### src/rtl/masked_sbox_compress_if.sv
`default_nettype none
// ============================================================================
// Module      : masked_sbox_compress_if
// Description : Valid/ready bundle that carries expanded masked S-box terms
//               in and compressed output shares out of masked_sbox_compress.
//               The master side is upstream and downstream combined, and the
//               slave side is the compression stage.
// Revision    : 1.0 - initial release
// ============================================================================
interface masked_sbox_compress_if #(
    parameter int NUM_COORD = 2,
    parameter int CNT_W     = 16
);
    logic                     in_valid;
    logic                     in_ready;
    logic [9*NUM_COORD-1:0]   in_terms;
    logic [3*NUM_COORD-1:0]   rnd;
    logic                     out_valid;
    logic                     out_ready;
    logic [3*NUM_COORD-1:0]   out_shares;
    logic [CNT_W-1:0]         out_cnt;

    modport master (
        output in_valid, in_terms, rnd, out_ready,
        input  in_ready, out_valid, out_shares, out_cnt
    );

    modport slave (
        input  in_valid, in_terms, rnd, out_ready,
        output in_ready, out_valid, out_shares, out_cnt
    );
endinterface
`default_nettype wire

### src/rtl/masked_sbox_compress.sv
`default_nettype none
// ============================================================================
// Module      : masked_sbox_compress
// Description : 3-share compression stage for the masked PRINCE S-box.
//               Stage 1 registers the 9 cross-share terms of each coordinate
//               with an optional zero-sum refresh. Stage 2 XOR-folds each
//               group of 3 registered terms into one output share.
//               The two-deep valid/ready pipeline supports full backpressure.
//               Optional feature macro: MASK_REFRESH_EN (refresh with rnd).
// Revision    : 1.0 - initial release
// ============================================================================
module masked_sbox_compress #(
    parameter int NUM_COORD = 2,
    parameter int CNT_W     = 16
) (
    input  logic                       clk,
    input  logic                       rst_n,
    masked_sbox_compress_if.slave      bus
);

    localparam logic [CNT_W-1:0] c_CNT_ONE = {{(CNT_W-1){1'b0}}, 1'b1};

    logic [9*NUM_COORD-1:0] r_z;
    logic [3*NUM_COORD-1:0] r_shares;
    logic                   r_v1;
    logic                   r_v2;
    logic [CNT_W-1:0]       r_cnt;

    logic [9*NUM_COORD-1:0] w_z_next;
    logic [3*NUM_COORD-1:0] w_s_next;
    logic                   w_adv2;
    logic                   w_in_fire;
    logic                   w_out_fire;

    // Stage 2 can take stage 1's content when it is empty or being drained.
    assign w_adv2     = r_v1 & (~r_v2 | bus.out_ready);
    assign bus.in_ready = ~r_v1 | w_adv2;
    assign w_in_fire  = bus.in_valid & bus.in_ready;
    assign w_out_fire = r_v2 & bus.out_ready;

    for (genvar k = 0; k < NUM_COORD; k++) begin : g_coord
        logic [8:0] w_e;
        assign w_e = bus.in_terms[9*k +: 9];

`ifdef MASK_REFRESH_EN
        // Each random bit is used twice, so the masks on terms 0,3,6 cancel
        // in the total XOR while every output share gets fresh randomness.
        logic [2:0] w_r;
        assign w_r = bus.rnd[3*k +: 3];
        assign w_z_next[9*k +: 9] = w_e ^ {2'b00, w_r[2] ^ w_r[0],
                                           2'b00, w_r[1] ^ w_r[2],
                                           2'b00, w_r[0] ^ w_r[1]};
`else
        assign w_z_next[9*k +: 9] = w_e;
`endif

        for (genvar j = 0; j < 3; j++) begin : g_share
            // Fold only registered terms, so glitches never mix shares.
            assign w_s_next[3*k + j] = ^r_z[9*k + 3*j +: 3];
        end
    end

`ifndef MASK_REFRESH_EN
    // rnd stays on the port so both builds share one interface.
    logic unused_rnd;
    assign unused_rnd = ^bus.rnd;
`endif

    // Stage 1: glitch-stopping capture of the (refreshed) expanded terms.
    always_ff @(posedge clk or negedge rst_n) begin
        if (!rst_n) begin
            r_z  <= '0;
            r_v1 <= 1'b0;
        end else begin
            if (w_in_fire) begin
                r_z <= w_z_next;
            end
            r_v1 <= w_in_fire | (r_v1 & ~w_adv2);
        end
    end

    // Stage 2: compressed shares are held while downstream stalls.
    always_ff @(posedge clk or negedge rst_n) begin
        if (!rst_n) begin
            r_shares <= '0;
            r_v2     <= 1'b0;
        end else begin
            if (w_adv2) begin
                r_shares <= w_s_next;
            end
            r_v2 <= w_adv2 | (r_v2 & ~bus.out_ready);
        end
    end

    // Completed output handshakes, wrapping at 2^CNT_W.
    always_ff @(posedge clk or negedge rst_n) begin
        if (!rst_n) begin
            r_cnt <= '0;
        end else if (w_out_fire) begin
            r_cnt <= r_cnt + c_CNT_ONE;
        end
    end

    assign bus.out_valid  = r_v2;
    assign bus.out_shares = r_shares;
    assign bus.out_cnt    = r_cnt;

endmodule
`default_nettype wire

### src/flat_wrapper.sv
// flat-port wrapper written by rule: the top's interface ports become plain ports
module masked_sbox_compress_flat 
#(
    parameter int NUM_COORD = 2,
    parameter int CNT_W     = 16
)
  (clk, rst_n, bus_in_valid, bus_in_terms, bus_rnd, bus_out_ready, bus_in_ready, bus_out_valid, bus_out_shares, bus_out_cnt);
  masked_sbox_compress_if #(.NUM_COORD(NUM_COORD), .CNT_W(CNT_W)) bus_i ();
  input  logic clk;
  input  logic rst_n;
  input wire logic [$bits(bus_i.in_valid)-1:0] bus_in_valid;
  input wire logic [$bits(bus_i.in_terms)-1:0] bus_in_terms;
  input wire logic [$bits(bus_i.rnd)-1:0] bus_rnd;
  input wire logic [$bits(bus_i.out_ready)-1:0] bus_out_ready;
  output wire logic [$bits(bus_i.in_ready)-1:0] bus_in_ready;
  output wire logic [$bits(bus_i.out_valid)-1:0] bus_out_valid;
  output wire logic [$bits(bus_i.out_shares)-1:0] bus_out_shares;
  output wire logic [$bits(bus_i.out_cnt)-1:0] bus_out_cnt;
  assign bus_i.in_valid = bus_in_valid;
  assign bus_i.in_terms = bus_in_terms;
  assign bus_i.rnd = bus_rnd;
  assign bus_i.out_ready = bus_out_ready;
  assign bus_in_ready = bus_i.in_ready;
  assign bus_out_valid = bus_i.out_valid;
  assign bus_out_shares = bus_i.out_shares;
  assign bus_out_cnt = bus_i.out_cnt;
  masked_sbox_compress #(.NUM_COORD(NUM_COORD), .CNT_W(CNT_W)) u_core (.clk(clk), .rst_n(rst_n), .bus(bus_i));
endmodule
### config.mk
export PLATFORM = asap7
export DESIGN_NAME = masked_sbox_compress_flat
export DESIGN_NICKNAME = d
export VERILOG_FILES = /design/src/rtl/masked_sbox_compress_if.sv /design/src/rtl/masked_sbox_compress.sv /design/src/flat_wrapper.sv
export SDC_FILE = /design/constraint.sdc
export NUM_CORES = 1
export LEC_CHECK = 0
export BUFFER_PORTS_ARGS = -buffer_cell BUFx2_ASAP7_75t_R
export CAP_MARGIN = 10
export CORE_ASPECT_RATIO = 1.4
export CORE_UTILIZATION = 45
export CORNER = TC
export CTS_CLUSTER_DIAMETER = 30
export DETAILED_ROUTE_END_ITERATION = 7
export PLACE_DENSITY = 0.75
export SLEW_MARGIN = 0
export SYNTH_ARGS = -nofsm -noshare
export SYNTH_HDL_FRONTEND = slang
export SYNTH_SLANG_ARGS = --single-unit
### constraint.sdc
# times in ps, capacitances in fF
create_clock -name clk -period 575 [get_ports clk]
set_input_delay 0 -clock clk [delete_from_list [all_inputs] [get_ports clk]]
set_output_delay 0 -clock clk [all_outputs]
set_load 5 [all_outputs]
==> results of run 1 <==
-- cell usage after synthesis --
| cell type | instances |
|---|---|
| INVx1_ASAP7_75t_R | 25 |
| OA21x2_ASAP7_75t_R | 8 |
| OAI21x1_ASAP7_75t_R | 3 |
| OR4x1_ASAP7_75t_R | 7 |
| OR3x1_ASAP7_75t_R | 4 |
| NAND2x1_ASAP7_75t_R | 10 |
| OR5x1_ASAP7_75t_R | 5 |
| XNOR2x1_ASAP7_75t_R | 5 |
| BUFx3_ASAP7_75t_R | 1 |
| XOR2x2_ASAP7_75t_R | 6 |
| BUFx2_ASAP7_75t_R | 7 |
| AND2x2_ASAP7_75t_R | 4 |
| DFFASRHQNx1_ASAP7_75t_R | 42 |
| XNOR2x2_ASAP7_75t_R | 14 |
| NOR2x1_ASAP7_75t_R | 17 |
| AO21x1_ASAP7_75t_R | 18 |
| TIEHIx1_ASAP7_75t_R | 1 |
| OR2x2_ASAP7_75t_R | 4 |
-- registers in the layout, indices dropped and copies added (netlist names) --
name	flops
u_core.r_v1	1
u_core.bus.out_shares	6
u_core.bus.out_valid	1
u_core.r_z	18
u_core.bus.out_cnt	16
-- power by group through the flow --
stage          logic, mW  clock network (mW)  registers [mW]
6_report           0.129              0.0524           0.127
5_1_grt            0.134              0.0555           0.129
4_1_cts            0.129              0.0530           0.127
3_5_place_dp       0.118                   0           0.130
3_3_place_gp       0.117                   0           0.129
2_1_floorplan      0.100                   0           0.122
-- through the flow --
step           total power [mW]  util (%)
2_1_floorplan            0.2218         -
5_1_grt                  0.3183     66.31
3_3_place_gp             0.2467     57.53
3_5_place_dp             0.2478     57.53
4_1_cts                  0.3086     66.31
6_report                 0.3079     66.31
-- layout make-up --
type	instances	area, µm²
Clock buffer	7	0.7727
Multi-Input combinational cell	105	11.53
Clock inverter	1	0.07290
Timing Repair Buffer	108	7.873
Tap cell	68	1.983
Fill cell	320	20.88
Sequential cell	42	15.92
Inverter	25	1.094
Tie cell	42	1.837
-- per-layer routing --
layer / share of wire, % / vias to the layer above / GRT usage, %
M1: - / 817 / -
M2: 33 / 1118 / 12.08
M3: 53 / 111 / 14.89
M4: 9.5 / 30 / 3.019
M5: 4.1 / 0 / 2.399
M6: 0 / 0 / 0
M7: 0 / - / 0
-- worst max path at each step --
stage	slack, ps	to	from
floorplan	311	u_core.bus.out_cnt[10]	u_core.bus.out_valid
global placement	303	u_core.bus.out_cnt[10]	u_core.bus.out_valid
detailed placement	298	u_core.bus.out_cnt[12]	u_core.bus.out_valid
CTS	294	u_core.bus.out_cnt[12]	u_core.bus.out_valid
global route	283	u_core.r_z[5]	u_core.bus.out_valid
finish	293	u_core.bus.out_cnt[12]	u_core.bus.out_valid
-- cells by family after synthesis --
logic type | Yosys count
buffers and inverters | 33
AOI/OAI and AO/OA | 29
xor gates and xnor gates | 25
other | 1
DFF | 42
and+or+nand+nor | 51
-- timing repair --
item	in CTS	in global routing
endpoints found under the hold margin	63	0
hold buffers	63	0
gates resized for setup	0	0
-- cell usage in the layout, fill, tap and decap left out --
| cell type | instances |
|---|---|
| DFFASRHQNx1_ASAP7_75t_R | 42 |
| OR3x1_ASAP7_75t_R | 4 |
| OR5x1_ASAP7_75t_R | 5 |
| OA21x2_ASAP7_75t_R | 8 |
| AND2x2_ASAP7_75t_R | 4 |
| BUFx10_ASAP7_75t_R | 2 |
| BUFx2_ASAP7_75t_R | 113 |
| OAI21x1_ASAP7_75t_R | 3 |
| XNOR2x1_ASAP7_75t_R | 5 |
| XOR2x2_ASAP7_75t_R | 6 |
| OR2x2_ASAP7_75t_R | 4 |
| INVx3_ASAP7_75t_R | 1 |
| NAND2x1_ASAP7_75t_R | 10 |
| OR4x1_ASAP7_75t_R | 7 |
| XNOR2x2_ASAP7_75t_R | 14 |
| NOR2x1_ASAP7_75t_R | 17 |
| INVx1_ASAP7_75t_R | 25 |
| AO21x1_ASAP7_75t_R | 18 |
| TIEHIx1_ASAP7_75t_R | 42 |
-- worst reg2reg max path, stage by stage (launching register included) --
cell and delay, ps:
DFFASRHQNx1_ASAP7_75t_R 78, OR2x2_ASAP7_75t_R 34, OR5x1_ASAP7_75t_R 74, OR5x1_ASAP7_75t_R 62, XNOR2x1_ASAP7_75t_R 16
==> metrics list, run 1 <==
* Run status: finished clean
- Initial drt markers: 31
* Length of the first detailed-routing pass in iterations: 2
- For this design, the slowest cell found on the critical path is DFFASRHQNx1_ASAP7_75t_R.
- Setup repair after global routing missed its margin: no
- Reg-to-Reg End: u_core.bus.out_cnt[12]
- The count of pins over their slew limit is 0.
* Count of antenna-violating nets left after detailed routing: 0
- Worst EP arrival: 317 ps
* Cell repeated most along the worst path: OR5x1_ASAP7_75t_R
* Clock tree from TritonCTS: done
* Ant. Diodes: 0
* Core area: 61.97 µm²
- For the final database, setup skew stands at 5.276 ps.
- Summing all non-filler instances in the final layout gives an area of 41.09 µm².
- Part of the power in registers: 41.2%
* Ordered list of cells on the worst path: OR2x2 -> OR5x1 -> OR5x1 -> XNOR2x1
* Worst Tran Pin Value: 190.2 ps
- Number of buffer and inverter stages on the critical path: 0
- Final net count: 357
- Place WS: 298.4 ps
* Fraction of layout cells with a size suffix above 1: 46.06%
- Hold slack final: 1.816 ps
- DRT Wirelength: 516 µm
* Area share of xor/xnor cells in the synthesized design: 13.99%
* CP Data Required Time: 610 ps
- Max-slew headroom: 40.56%
* Die area: 101.5 µm²
* Crit-path max cell delay: 78 ps
- DR vias/cell: 5.216
- In the final routing, the length of wire on M2 measures 170 µm.
- Worst IR Drop VDD: 1826 µV
- In this run switching power makes up 37.72% of total power.
* Routed length per placed instance: 1.296 µm
- Critical Path Source Type: flip-flop
- Class of the tightest hold or removal check: input pin to asynchronous set/reset pin
- Once placement finished, the instance area stood at 35.65 µm².
* Switching power total: 0.1161 mW
- Summed over all nets, wire length on M4 after detailed routing comes to 49 µm.
- The internal portion of the total power is 0.1917 mW.
- Power share of the clock group: 17.0%
- In this run the critical register-to-register path is launched from u_core.bus.out_valid.
- The total count of hold-check failures in the final report is 0.
* Fin cells: 398
- Share of Yosys cell area claimed by the top area cell type: 54.55%
- Compared with the post-synthesis result, the final layout area differs by 40.76%.
- Kind of cell with the highest combined delay on the critical path: simple AND/OR/NAND/NOR gates
- Rows: 34
* Initial core utilization: 47.11%
- After synthesis, the largest family of logic cells by area is simple AND/OR/NAND/NOR gates.
- The tree is rooted in a BUFx2_ASAP7_75t_R.
* Max-capacitance violation count: 0
* Post-synth top area cell: DFFASRHQNx1_ASAP7_75t_R
- Clock latency at the later pin of the worst-skew pair: 55 ps
- The share of total power dissipated in combinational logic is 41.8%.
- Hpwl dp: 330.2 µm
- Adder-Cell Fraction of Synth Area: 0%
* Total of warnings raised by yosys: 1
- In the detailed route, the total length drawn on M3 is 274 µm.
- Port Buffer Count: 45
- Die X: 8.806 µm
* Number of cells after detailed placement: 327
- Sequential elements use 54.55% of the synthesized area.
* Number of clock sinks seen by CTS: 42
* Max Fclk: 3545 MHz
* Number of buffers added for setup after CTS: 0
- Maximum level of the CTS H-tree: 2
* Element type at the critical path end: flip-flop
* Setup slack of the most critical reg-to-reg path: 293 ps
* Area fraction in compound gates after synthesis: 9.391%
- Pwr per Cell Area: 7493 nW/µm²
* Count of mapped cells out of synthesis: 181
- The synthesized design contains 42 register bits.
- Entering global routing, the biggest net connects 43 pins.
- The first global-routing pass estimated 893 µm of wire.
- Total gr overflow: 0
- The congestion estimate from routability-driven global placement came to 0.5401.
- Die extent in y: 11.53 µm
- TritonCTS created 5 clock buffers.
- The clock passes through at most 2 buffers.
- Depth of the critical timing path with buffers and inverters included: 4
- Leakage component of the power: 25.16 nW
- In the routed design, unresolved DRC markers number 0.
- Ranked by total cell area, the synthesized netlist is headed by DFFASRHQNx1_ASAP7_75t_R 55%, XNOR2x2_ASAP7_75t_R 7.7%, AO21x1_ASAP7_75t_R 5.4%, NOR2x1_ASAP7_75t_R 5.1%, INVx1_ASAP7_75t_R 3.7%.
- Summing the areas of all and, or, nand and nor instances in the mapped netlist gives 16.13% of the synthesized area.
- For this block, the via count after detailed routing is 2076.
- Along the worst path, the maximum fanout reaches 9.
- The number of global-route vias before repair came to 2104.
- The smallest clock period supported by the final layout is computed as 282.1 ps.
- Counting distinct cell types in the post-synthesis netlist gives 18.
- Gr usage total: 6.671%
* Worst Setup Path Type: flip-flop to flip-flop
* Setup violators final: 0
- After synthesis the cells add up to 29.19 µm².
- Count of cells along the worst register-to-register path: 4
- In this run the mean area of a mapped cell was 0.1613 µm².
- Post-CTS clock slew at the launch and capture registers of the worst setup and hold paths: 37 ps
- Ratio of final minimum period to clock period: 49.06%
* Setup tns final: 0 ps
* Post-layout worst setup margin: 292.9 ps
* I/O pin count: 52
No activity file was read; power rests on OpenSTA's default activity.
==> inputs of run 2 (changes only) <==
clock period = 260 ps   (was 575 ps; I/O delays follow)
==> metrics list, run 2 (same netlist as run 1, synthesis figures left out) <==
- The run finished with clean final reports.
* Wire length of the first global-routing pass: 945 µm
- Total gr overflow: 0
- Rows: 34
* Place WS: -6.917 ps
- The count of cells in the finished layout, fillers not included, comes to 414.
* Core area: 61.97 µm²
- Footprint of the multi-input gates: 11.72 µm²
* Number of cells after detailed placement: 340
- Maximum level of the CTS H-tree: 2
- The detailed router finished its first iteration with 40 violations.
- Most flop-heavy register: u_core.r_z
- Port Buffer Count: 45
- Number of global-route vias before repair: 2174
- Beginning of the worst register-to-register path: u_core.bus.out_valid
- The critical path is of the flip-flop to flip-flop type.
- Final net count: 373
- IR analysis of the VDD net gives a maximum drop of 4178 µV.
- The total count of hold-check failures in the final report came to 0.
- For the pin with the worst max-slew slack, the measured transition is 183.9 ps.
- The clock network burns 14.2% of the power.
- Max Fclk: 3934 MHz
* Setup repair after global routing missed its margin: no
- The first detailed-routing pass ran for 2 iterations.
- TritonCTS buffer count: 5
- Area added between synthesis and finish: 45.51%
- STA classifies the critical path endpoint as a flip-flop.
- DRT Wirelength: 566 µm
- Most frequent cells in the layout: 114 x BUFx2_ASAP7_75t_R, 42 x DFFASRHQNx1_ASAP7_75t_R, 42 x TIEHIx1_ASAP7_75t_R, 25 x INVx1_ASAP7_75t_R, 18 x AO21x1_ASAP7_75t_R
- Final slew viol count: 0
- The die covers 101.5 µm².
* Filler Cell Count: 317
- For this design the top-level I/O count stands at 52.
- Leaving out fill and tap cells, the most frequent cell in the layout is BUFx2_ASAP7_75t_R.
- Worst setup skew after layout: 5.873 ps
- At the end of routability-driven placement, the weighted congestion stood at 0.5394.
- On the final layout, the worst hold slack is 4.743 ps.
- Fraction of layout cells with a size suffix above 1: 48.55%
- The register with the most flip-flops in the layout has 18 of them.
- In this run, the combinational gates consume 47.4% of the power.
* Sequential Area: 15.92 µm²
* Switching power total: 0.2657 mW
- Die extent in y: 11.53 µm
- Across all layers, the routed design uses 2156 vias.
* Reg-to-Reg End: u_core.bus.out_cnt[10]
- Across the run, the number of max-cap violations was 0.
- Post-layout worst setup margin: 5.775 ps
- Post-CTS clock slew at the launch and capture registers of the worst setup and hold paths: 38 ps
- For this configuration, the core starts out at a cell density of 47.11%.
- Leakage component of the power: 27.02 nW
- Count of cells along the worst register-to-register path: 4
* Largest net degree at the start of global routing: 43
- Data arrives at the worst endpoint at 290 ps.
- TritonCTS built the clock tree.
- At the later pin of the worst-skew pair, clock insertion delay measures 55 ps.
* Ant. Diodes: 0
* DRC violation count after routing: 0
* Pwr per Cell Area: 16280 nW/µm²
- Setup violations remaining at the end of the flow were counted as 0.
- Die X: 8.806 µm
* Longest Clk Path Bufs: 2
- Once detail routing completed, the nets flagged for antenna violations numbered 0.
* Gr usage total: 7.245%
- Power consumption: 0.6914 mW
- The worst pin sits at a relative slew slack of 42.53%.
- The setup check on the worst reg-to-reg path leaves a slack of 6 ps.
- The tree built by TritonCTS fans out to 42 sinks.
- Share of total power consumed by net switching: 38.43%
* Buffer cell driving the clock tree root: BUFx2_ASAP7_75t_R
* Routed length per placed instance: 1.367 µm
- The worst setup path is launched from a flip-flop.
- In the finished design, the share of the clock period the worst path needs comes to 97.78%.
- The internal power of the cells totals 0.4256 mW.
- After detailed routing, the number of vias per cell comes to 5.208.
- Sequential cells account for 38.4% of the total power.
- Hpwl dp: 362.6 µm
- For the worst setup path, the data required time is 296 ps.
- Counting I/O delays and the setup requirement, the final critical path takes 254.2 ps.
* Class of the tightest hold or removal check: input pin to asynchronous set/reset pin
- Peak fanout along the critical path: 5
- Utilization after layout: 68.54%
==> run 2: cell count changes in the layout (fill, tap and decap cells not counted) <==
cell                previous run  this run
AND2x2_ASAP7_75t_R             4         3
BUFx3_ASAP7_75t_R              0        13
OR5x2_ASAP7_75t_R              0         1
AND2x4_ASAP7_75t_R             0         1
BUFx6f_ASAP7_75t_R             0         1
BUFx8_ASAP7_75t_R              0         1
INVx3_ASAP7_75t_R              1         2
BUFx10_ASAP7_75t_R             2         0
BUFx2_ASAP7_75t_R            113       114
==> run 2: critical path, stage by stage (launching register included) <==
cell and delay [ps]:
DFFASRHQNx1_ASAP7_75t_R 68, OR2x2_ASAP7_75t_R 34, OR5x2_ASAP7_75t_R 66, OR5x1_ASAP7_75t_R 54
XNOR2x1_ASAP7_75t_R 14
==> run 2: final cells by class <==
type	instances	share of cell area, %
timing repair buffer	123	21.73
tie	42	4.325
tap	68	4.669
clock buffer	6	1.270
sequential	42	37.49
inverter	25	2.575
multi-input combinational	106	27.60
clock inverter	2	0.3433
==> run 2: power groups by stage <==
stage	logic (mW)	registers [mW]	clock network [mW]
3_5_place_dp	0.299	0.271	0
5_1_grt	0.341	0.269	0.106
6_report	0.328	0.266	0.0980
4_1_cts	0.326	0.264	0.100
2_1_floorplan	0.221	0.270	0
3_3_place_gp	0.297	0.271	0
==> run 2: timing repair <==
item	CTS	global route
hold buffers	64	0
cloned	0	1
pin swaps	0	3
hold endpoints to repair	63	0
gates resized for setup	1	1
setup endpoints to repair	5	7
setup buffers	1	0
==> run 2: metal layers <==
layer	global-route usage, %	wire (µm)
M3	16.55	319
M7	0	0
M6	0	0
M2	13.25	176
M5	2.316	20
M4	2.897	49
==> run 2: per-stage QoR <==
stage	area, µm²	setup TNS (ps)
2_1_floorplan	30.98	-5.659
3_3_place_gp	36.84	-5.632
3_5_place_dp	36.84	-12.50
4_1_cts	42.30	0
5_1_grt	42.47	0
6_report	42.47	0
==> run 2: how the worst max path moves through the flow <==
stage | endpoint | slack [ps] | start | cells past startpoint
after floorplan | u_core.bus.out_cnt[10] | -4 | u_core.bus.out_valid | 5
after global placement | u_core.bus.out_cnt[10] | -3 | u_core.bus.out_cnt[3] | 4
final | u_core.bus.out_cnt[10] | 6 | u_core.bus.out_valid | 4
after global routing | u_core.bus.out_cnt[10] | 0.05 | u_core.bus.out_valid | 4
after CTS | u_core.bus.out_cnt[12] | 1 | u_core.bus.out_valid | 4
after detailed placement | u_core.bus.out_cnt[12] | -7 | u_core.bus.out_cnt[3] | 4
